**src/rtl/cache_mem_arbiter.sv**
```systemverilog
// Shares the single main-memory port between I-cache fills, D-cache fills and
// D-cache write-through stores; fills stream 8 word reads and steer returns.
module cache_mem_arbiter #(
  parameter int BLOCK_WORDS = 8
) (
  input  logic        clk,
  input  logic        rst,
  input  logic        i_miss,
  input  logic [15:0] i_miss_addr,
  input  logic        d_miss,
  input  logic [15:0] d_miss_addr,
  input  logic        d_write,
  input  logic [15:0] d_write_addr,
  input  logic [15:0] d_write_data,
  input  logic        mem_data_valid,
  output logic        mem_en,
  output logic        mem_wr,
  output logic [15:0] mem_addr,
  output logic [15:0] mem_data_in,
  output logic        i_data_valid,
  output logic        d_data_valid,
  output logic [3:0]  fill_offset,
  output logic        i_fill_done,
  output logic        d_fill_done,
  output logic        d_write_ack,
  output logic        i_busy,
  output logic        d_busy
);

  typedef enum logic [1:0] {
    IDLE   = 2'd0,
    WRITE  = 2'd1,
    FILL_I = 2'd2,
    FILL_D = 2'd3
  } state_t;

  localparam logic [3:0] ISSUE_MAX = 4'(BLOCK_WORDS);
  localparam logic [2:0] RECV_LAST = 3'(BLOCK_WORDS - 1);

  state_t      state_r, state_s;
  logic [3:0]  issue_cnt_r, issue_cnt_s;
  logic [2:0]  recv_cnt_r, recv_cnt_s;
  logic        last_fill_r, last_fill_s;
  logic [15:0] base_r, base_s;
  logic [15:0] wr_addr_r, wr_addr_s;
  logic [15:0] wr_data_r, wr_data_s;
  logic        issuing_s;
  logic        last_word_s;
  logic        filling_s;

  assign filling_s   = (state_r == FILL_I) || (state_r == FILL_D);
  assign issuing_s   = (issue_cnt_r != ISSUE_MAX);
  assign last_word_s = (recv_cnt_r == RECV_LAST);

  // State, counters and latched request registers.
  always_ff @(posedge clk or posedge rst) begin
    if (rst) begin
      state_r     <= IDLE;
      issue_cnt_r <= 4'd0;
      recv_cnt_r  <= 3'd0;
      last_fill_r <= 1'b0;
      base_r      <= 16'h0000;
      wr_addr_r   <= 16'h0000;
      wr_data_r   <= 16'h0000;
    end else begin
      state_r     <= state_s;
      issue_cnt_r <= issue_cnt_s;
      recv_cnt_r  <= recv_cnt_s;
      last_fill_r <= last_fill_s;
      base_r      <= base_s;
      wr_addr_r   <= wr_addr_s;
      wr_data_r   <= wr_data_s;
    end
  end

  // Next-state: store priority, round-robin between fills, fill sequencing.
  always_comb begin
    state_s     = state_r;
    issue_cnt_s = issue_cnt_r;
    recv_cnt_s  = recv_cnt_r;
    last_fill_s = last_fill_r;
    base_s      = base_r;
    wr_addr_s   = wr_addr_r;
    wr_data_s   = wr_data_r;
    case (state_r)
      IDLE: begin
        issue_cnt_s = 4'd0;
        recv_cnt_s  = 3'd0;
        if (d_write) begin
          state_s   = WRITE;
          wr_addr_s = d_write_addr;
          wr_data_s = d_write_data;
        end else if (i_miss && (!d_miss || last_fill_r)) begin
          // I wins alone, or on a tie when D was served last.
          state_s     = FILL_I;
          base_s      = i_miss_addr & 16'hFFF0;
          last_fill_s = 1'b0;
        end else if (d_miss) begin
          state_s     = FILL_D;
          base_s      = d_miss_addr & 16'hFFF0;
          last_fill_s = 1'b1;
        end else begin
          state_s = IDLE;
        end
      end
      WRITE: begin
        state_s = IDLE;
      end
      FILL_I, FILL_D: begin
        if (issuing_s) begin
          issue_cnt_s = issue_cnt_r + 4'd1;
        end else begin
          issue_cnt_s = issue_cnt_r;
        end
        if (mem_data_valid) begin
          recv_cnt_s = recv_cnt_r + 3'd1;
          if (last_word_s) begin
            state_s = IDLE;
          end else begin
            state_s = state_r;
          end
        end else begin
          recv_cnt_s = recv_cnt_r;
        end
      end
      default: begin
        state_s = IDLE;
      end
    endcase
  end

  // Memory port and cache steering, combinational from state and counters.
  always_comb begin
    mem_en       = 1'b0;
    mem_wr       = 1'b0;
    mem_addr     = 16'h0000;
    mem_data_in  = 16'h0000;
    i_data_valid = 1'b0;
    d_data_valid = 1'b0;
    fill_offset  = 4'd0;
    i_fill_done  = 1'b0;
    d_fill_done  = 1'b0;
    d_write_ack  = 1'b0;
    case (state_r)
      WRITE: begin
        mem_en      = 1'b1;
        mem_wr      = 1'b1;
        mem_addr    = wr_addr_r;
        mem_data_in = wr_data_r;
        d_write_ack = 1'b1;
      end
      FILL_I, FILL_D: begin
        fill_offset = {recv_cnt_r, 1'b0};
        if (issuing_s) begin
          mem_en   = 1'b1;
          mem_addr = base_r | {12'h000, issue_cnt_r[2:0], 1'b0};
        end else begin
          mem_en = 1'b0;
        end
        if (mem_data_valid && (state_r == FILL_I)) begin
          i_data_valid = 1'b1;
          i_fill_done  = last_word_s;
        end else if (mem_data_valid) begin
          d_data_valid = 1'b1;
          d_fill_done  = last_word_s;
        end else begin
          i_data_valid = 1'b0;
        end
      end
      default: begin
        mem_en = 1'b0;
      end
    endcase
  end

  assign i_busy = (state_r == FILL_I) || i_miss;
  assign d_busy = (state_r == FILL_D) || (state_r == WRITE) || d_miss || d_write;

  cache_mem_arbiter_chk u_chk (
    .clk          (clk),
    .rst          (rst),
    .filling      (filling_s),
    .mem_en       (mem_en),
    .mem_wr       (mem_wr),
    .i_data_valid (i_data_valid),
    .d_data_valid (d_data_valid),
    .i_fill_done  (i_fill_done),
    .d_fill_done  (d_fill_done),
    .d_write_ack  (d_write_ack)
  );

endmodule

// Protocol invariants of the arbiter outputs.
module cache_mem_arbiter_chk (
  input logic clk,
  input logic rst,
  input logic filling,
  input logic mem_en,
  input logic mem_wr,
  input logic i_data_valid,
  input logic d_data_valid,
  input logic i_fill_done,
  input logic d_fill_done,
  input logic d_write_ack
);
  a_wr_en:    assert property (@(posedge clk) disable iff (rst) mem_wr |-> mem_en);
  a_one_dv:   assert property (@(posedge clk) disable iff (rst) !(i_data_valid && d_data_valid));
  a_i_done:   assert property (@(posedge clk) disable iff (rst) i_fill_done |-> i_data_valid);
  a_d_done:   assert property (@(posedge clk) disable iff (rst) d_fill_done |-> d_data_valid);
  a_ack_wr:   assert property (@(posedge clk) disable iff (rst) d_write_ack |-> mem_wr);
  a_dv_fill:  assert property (@(posedge clk) disable iff (rst) (i_data_valid || d_data_valid) |-> filling);
endmodule
```
**config.mk**
```make
export PLATFORM = asap7
export DESIGN_NAME = cache_mem_arbiter
export DESIGN_NICKNAME = d
export VERILOG_FILES = /design/src/rtl/cache_mem_arbiter.sv
export SDC_FILE = /design/constraint.sdc
export NUM_CORES = 1
export LEC_CHECK = 0
export BUFFER_PORTS_ARGS = -buffer_cell BUFx2_ASAP7_75t_R
export CORE_UTILIZATION = 48
export CORNER = BC
export CTS_BUF_LIST = BUFx4_ASAP7_75t_R
export CTS_CLUSTER_SIZE = 12
export DETAILED_ROUTE_END_ITERATION = 10
export PLACE_DENSITY_LB_ADDON = 0.15
export SYNTH_ARGS = -nofsm -noshare
export SYNTH_HDL_FRONTEND = slang
export SYNTH_SLANG_ARGS = --single-unit
```
**constraint.sdc**
```tcl
# times in ps, capacitances in fF
create_clock -name clk -period 155 [get_ports clk]
set_clock_uncertainty 15 [all_clocks]
set_input_delay 15.5 -clock clk [delete_from_list [all_inputs] [get_ports clk]]
set_output_delay 15.5 -clock clk [all_outputs]
set_load 2 [all_outputs]
```
[Yosys cells after proc, flatten, opt, wreduce, memory -nomap -nowiden]
Cells that the tools add are included.
Word-level totals
  bits in registers: 58
  input bits: 70
  output and inout bits: 45
  logic and storage cells: 67
Cells by class
  $add $sub $neg: 2
  equality and inequality tests: 8
  mux-type cells: 31
  bitwise logic cells: 2
  reduce and logical (&&, ||, !) cells: 17
Operator list (count)
  16-bit 2-to-1 mux: 4
  16-bit case mux with 2 select lines: 1
  16-bit by 4-bit OR with 16-bit output: 1
  1-bit 2-to-1 mux: 14
  2-bit 2-to-1 mux: 5
  4-bit 2-to-1 mux: 2
  4-bit case mux with 2 select lines: 1
  2-bit AND reduction: 4
  2-bit != test, second input constant: 3
  2-bit case mux with 3 select lines: 1
  3-bit case mux with 2 select lines: 1
  1-bit logical OR: 5
  4-bit by 1-bit adder with 4-bit output, second input constant: 1
  2-bit == test, second input constant: 2
  4-bit != test, second input constant: 1
  2-bit nonzero test: 2
  3-bit by 1-bit adder with 3-bit output, second input constant: 1
  3-bit == test, second input constant: 1
  3-bit 2-to-1 mux: 1
  3-bit AND reduction: 1
  2-bit by 1-bit == test with 1-bit output, second input constant: 1
  1-bit logical AND: 2
  2-bit zero test: 1
  1-bit case mux with 2 select lines: 1
  3 further kinds: 3

[Depth between registers and ports, before layout]
Gate-level depths: netlist of run 1.
  word-level depth: 6
  gate-level depth with buffers: 7

[Worst setup path before layout of run 1]
Ideal clock, no wire load.
  kind: register -> register
  start: reg state_r[1]
  end: reg wr_addr_r[10]
  arrival: 149.4 ps
  required time: 125.4 ps
  setup slack: -24.1 ps
  stages on the path, launching flop included: 6
  cell sequence: DFFASRHQNx1 AND2x2 NAND2x2 BUFx4f NAND2x1 OA21x2
Between the ends
  cells in the longest elaborated chain, start to end: 2
Ends and longest elaborated chain
  start: declaration: RTL line 40  | state_t state_r, state_s;
  start signal: assignment: RTL line 66  | state_r <= state_s;
  2-bit zero test: RTL line 85  | case (state_r)
  2-bit AND reduction (no source line)
  end signal: assignment: RTL line 71  | wr_addr_r <= wr_addr_s;
  end: declaration: RTL line 45  | logic [15:0] wr_addr_r, wr_addr_s;
Every way passes these cells.
A chain may end at the register's enable or synchronous reset.

[Worst setup path after layout of run 1]
  start: reg state_r[1]
  end: out mem_addr[13]
Between the ends
  cells in the longest elaborated chain, start to end: 3
  elaborated cells between the ends (all ways): 5
  those cells by class: eq/ne: 3; mux: 1; reduce/logical: 1
Ends and longest elaborated chain
  2-bit == test: RTL line 144  | case (state_r)
  2-bit OR reduction: RTL line 144
  16-bit case mux with 2 select lines (*): RTL line 144
  end: declaration: RTL line 18  | output logic [15:0] mem_addr,
Mark *: on every way between the ends. The rest lies on a longest branch, timed or not.

==> results of run 1 <==
[routing by layer]
metal / vias to the layer above / GRT usage / part of all wire
M1: 1596 / - / -
M4: 89 / 0.0358 / 0.11
M6: 0 / 0 / 0
M7: - / 0 / 0
M2: 2182 / 0.233 / 0.30
M3: 321 / 0.233 / 0.52
M5: 0 / 0.0485 / 0.070
[worst paths after layout]
path / slack, ps / to / from / cells past startpoint
max: -67 / mem_addr[13] / state_r[1] / 6
min: 0.9 / recv_cnt_r[1] / mem_data_valid / 5
max reg2reg: -40 / issue_cnt_r[1] / state_r[1] / 8
min reg2reg: 35 / wr_addr_r[2] / wr_addr_r[2] / 2
max in group asynchronous: 96 / issue_cnt_r[1] / rst / 5
min in group asynchronous: 3 / wr_data_r[9] / rst / 5
[logic make-up (layout without fill, tap and decap cells)]
logic type / count (synthesis) / after routing / share of synthesized area
AOI/OAI and AO/OA: 91 / 91 / 0.226
other: 2 / 55 / 0.00203
DFF: 54 / 54 / 0.475
buffers and inverters: 39 / 326 / 0.0778
and+or+nand+nor: 106 / 107 / 0.219
[worst max-delay path, delay by kind of cell, from the launching register on]
kind | cells | cell delay [ps]
DFF | 1 | 45
and+or+nand+nor | 1 | 21
AOI/OAI and AO/OA | 1 | 9
buffers and inverters | 4 | 67
[flip-flops by register name, indices dropped and copies added (netlist names)]
register	flops
state_r	2
wr_data_r	16
last_fill_r	1
issue_cnt_r	4
wr_addr_r	16
recv_cnt_r	3
base_r	12
[power by group]
group | switching (mW) | internal (mW)
combinational | 0.883 | 1.16
clock | 0.169 | 0.0842
sequential | 0.259 | 0.905
[cell usage in the layout, fill, tap and decap left out, drive strengths merged, types with 8 or more instances in the layout]
| cell | netlist | layout |
|---|---|---|
| NOR2 | 22 | 22 |
| AO21 | 20 | 20 |
| OA21 | 45 | 45 |
| INV | 12 | 14 |
| DFFASRHQN | 54 | 54 |
| AND3 | 16 | 16 |
| TIEHI | 1 | 54 |
| BUF | 27 | 312 |
| OAI22 | 13 | 13 |
| NAND2 | 55 | 56 |
| OR3 | 8 | 8 |
| OAI21 | 8 | 8 |
[final cells by class]
cell class,count,area share
clock inverters,2,0.00181
well taps,68,0.0274
clock buffers,5,0.00704
multi-input cells,198,0.282
flip-flops and latches,54,0.283
repair buffers,307,0.358
inverters,12,0.00825
tie cells,55,0.0332
[timing repair]
item	CTS	global route
setup endpoints to repair	96	97
hold endpoints to repair	104	32
gates cloned	12	3
gates resized for setup	92	24
hold buffers	111	32
pin swaps	11	5
setup buffers	9	8
==> reports/metrics.yaml, run 1 <==
m4_length_um: 136
hold_path.class: "in2reg"
layout.nets: 703
cts-root-buf: "BUFx4"
ir_drop_mv: 15.1
via_per_inst: 5.97
slew_headroom: 0.740
overflow: 0
seq_area_frac_synth: 0.475
status: "finished with violations"
path_cells: "BUFx3 > NAND2x2 > BUFx6f > BUFx12f > OAI22x1 > BUFx3"
cts_sinks: 54
insertion_delay_ps: 44
cts_buffers: 5
synth_flop_cell: "DFFASRHQNx1"
grt.total_usage: 0.112
die_w_um: 11.5
grt_max_degree: 37
cp.arrival_ps: 191
num_io_pins: 115
start_util: 0.497
setup_viol: 97
fin_tns_setup_ps: -3955
total_power_mw: 3.46
yosys_warnings: 1
stdcell_count: 701
dp_slack_ps: -26.9
cp_max_fo: 7
portBuffers: 105
multi_input_area_um2: 20.4
async_flop_share: 1.00
design_area_um2: 72.4
whs_ps: 0.870
h-tree-depth: 2
wl_per_cell_um: 1.82
grt_pass1_vias: 3983
setup_ws_ps: -66.8
rsz0062_at_grt: "true"
syn_inst: 292
slew_violations: 0
antenna_cells: 0
syn_to_final_growth_pct: 68.0
cts_tree: "done"
synth_top_area_frac: 0.475
cp-start-kind: "flop"
cts.path.max_buffers: 2
syn-cell-area_um2: 43.1
max_stage_delay_ps: 45
placed_cell_area_um2: 55.6
fillers: 379
critPathRequiredTime_ps: 125
drtAntennaViolNets: 0
grt_pass1_wl_mm: 1.91
slowest_stage: "DFFASRHQNx1"
critPathCaptureType: "output port"
synth.distinct_cells: 25
crit_type: "reg2out"
cpMostUsedCell: "BUFx3"
die-area_um2: 132
die_y_um: 11.5
drive_above_1_share: 0.615
synth_commonest_cells: "54 x DFFASRHQNx1, 52 x NAND2x1, 45 x OA21x2"
clk_pin_slew_ps: 22
wl_m3_um: 662
yosysMostFrequentCell: "DFFASRHQNx1"
drt_pass1_iterations: 4
dp_hpwl_um: 709
drt_iter0_markers: 100
gp_congestion: 0.532
dp_cells: 521
wl_mm: 1.28
synth.avg_cell_area_um2: 0.148
core_area_um2: 86.8
cap_violations: 0
synth_seq_cells: 54
power.leakage_nw: 43.9
fmax_mhz: 4510
wl_m2_um: 389
min_period_over_period: 1.43
vias: 4188
violations: "negative setup slack"
utilization: 0.835
power.density_nw_per_um2: 47700
ff_latch_area_um2: 20.5
rows: 34
drc: 0
yosys.area.top_type: "DFFASRHQNx1"
finalCriticalPeriod_ps: 222
max_slew.worst_pin.slew_ps: 83.1
ys_top_cells_by_area: "DFFASRHQNx1 47%, OA21x2 11%, NAND2x1 11%"
finalHoldViolCount: 0
Power figures use the tool's default switching activity.
==> inputs of run 2 (changes only) <==
- TNS_END_PERCENT: not set -> 30
==> reports/metrics.yaml, run 2 (synthesis gave the netlist of run 1 again) <==
violations: "negative setup slack"
cts-root-buf: "BUFx4"
grt_pass1_vias: 3919
power.density_nw_per_um2: 47900
portBuffers: 105
top_usage_layer: "M3"
overflow: 0
via_per_inst: 5.92
max_slew.worst_pin.slew_ps: 79.3
cts.path.max_buffers: 2
reg.largest.list: "wr_addr_r (16), wr_data_r (16), base_r (12)"
critPathRequiredTime_ps: 125
drc: 0
stdcell_count: 685
layout_common_cells: "212 x BUFx2, 55 x BUFx3, 54 x DFFASRHQNx1, 54 x TIEHIx1, 51 x NAND2x1"
path_cells: "INVx1 > AND4x1 > OR2x2 > BUFx6f > OAI22x1 > BUFx3"
cts_buffers: 5
power.leakage_nw: 40.1
finalHoldViolCount: 0
critPathCaptureType: "output port"
dp_slack_ps: -22.3
syn_to_final_growth_pct: 62.8
setup_ws_ps: -69.0
fmax_mhz: 4460
cp_max_fo: 6
dp_hpwl_um: 719
max_stage_delay_ps: 45
wl_mm: 1.16
cts_tree: "done"
total_power_mw: 3.36
status: "finished with violations"
ir_drop_mv: 16.2
rows: 34
rsz0062_at_grt: "true"
grt_pass1_wl_mm: 1.75
grt.total_usage: 0.101
wl_per_cell_um: 1.69
start_util: 0.497
grt_max_degree: 55
cp-start-kind: "flop"
crit_type: "reg2out"
fillers: 406
setup_viol: 91
grtUsagem4: 0.0322
slowest_stage: "DFFASRHQNx1"
fin_tns_setup_ps: -3783
min_period_over_period: 1.45
insertion_delay_ps: 44
num_io_pins: 115
cap_violations: 0
slew_violations: 0
path_buf_inv: 3
gp_congestion: 0.552
drt_pass1_iterations: 3
layout.nets: 687
h-tree-depth: 2
antenna_cells: 0
die-area_um2: 132
cp.arrival_ps: 194
dp_cells: 526
vias: 4052
core_area_um2: 86.8
drive_above_1_share: 0.601
slew_headroom: 0.752
cts_sinks: 54
m2_usage: 0.199
clk_pin_slew_ps: 22
drt_iter0_markers: 104
drtAntennaViolNets: 0
crit_family: "buffers and inverters"
die_w_um: 11.5
finalCriticalPeriod_ps: 224
grtUsagem3: 0.216
hold_path.class: "in2reg"
mostFrequentLayoutCell: "BUFx2"
die_y_um: 11.5
==> run 2: path summary, 6_finish.rpt <==
kind                                 from            end  slack, ps  cells after the start
max                        issue_cnt_r[3]   mem_addr[10]        -69                      6
max in group asynchronous             rst  wr_addr_r[10]         86                      6
min reg2reg                  wr_data_r[9]   wr_data_r[9]         36                      2
max reg2reg                    state_r[1]      base_r[7]        -41                      7
min                                i_miss    last_fill_r          1                      4
min in group asynchronous             rst   wr_data_r[2]          9                      6
==> run 2: final cells by class <==
| cell class | count | area [um2] | area share |
|---|---|---|---|
| repair buffers | 290 | 23.6 | 0.336 |
| flip-flops and latches | 54 | 20.5 | 0.291 |
| multi-input cells | 198 | 20.4 | 0.291 |
| tie cells | 55 | 2.41 | 0.0343 |
| well taps | 68 | 1.98 | 0.0282 |
| inverters | 12 | 0.598 | 0.00851 |
| clock buffers | 5 | 0.510 | 0.00727 |
| clock inverters | 2 | 0.175 | 0.00249 |
| repair inverters | 1 | 0.0583 | 0.000830 |
==> run 2: worst register-to-register path: stages (launching register included) <==
cell and delay [ps]:
DFFASRHQNx1 48, BUFx3 21, BUFx6f 15, NAND2x2 8, OR3x1 28, BUFx6f 21
NAND2x1 14, OA21x2 17
==> run 2: power breakdown <==
part	switching (mW)	leakage, nW	internal (mW)
clock network	0.175	0.511	0.0878
registers	0.258	6.62	0.905
logic	0.858	32.9	1.08
==> run 2: timing repair <==
action | CTS | global route
setup buffers | 5 | 0
hold endpoints to repair | 104 | 33
setup endpoints to repair | 97 | 92
pin swaps | 9 | 5
hold buffers | 109 | 34
gates resized for setup | 65 | 13
gates cloned | 4 | 0
==> run 2: routing by layer <==
| metal | part of all wire | vias to the layer above | wire (um) |
|---|---|---|---|
| M3 | 0.55 | 262 | 635 |
| M2 | 0.31 | 2160 | 354 |
| M4 | 0.087 | 66 | 101 |
| M1 | - | 1564 | - |
| M5 | 0.058 | 0 | 67 |
| M6 | 0 | 0 | 0 |
| M7 | 0 | - | 0 |
==> run 2: through the flow <==
| step | utilization | area (um2) | hold slack, ps |
|---|---|---|---|
| finish | 0.810 | 70.2 | 1.47 |
| global placement | 0.647 | 56.1 | 16.9 |
| floorplan | - | 45.6 | 3.00 |
| global route | 0.810 | 70.2 | 2.21 |
| CTS | 0.774 | 67.2 | -8.18 |
| detailed placement | 0.647 | 56.1 | 17.0 |
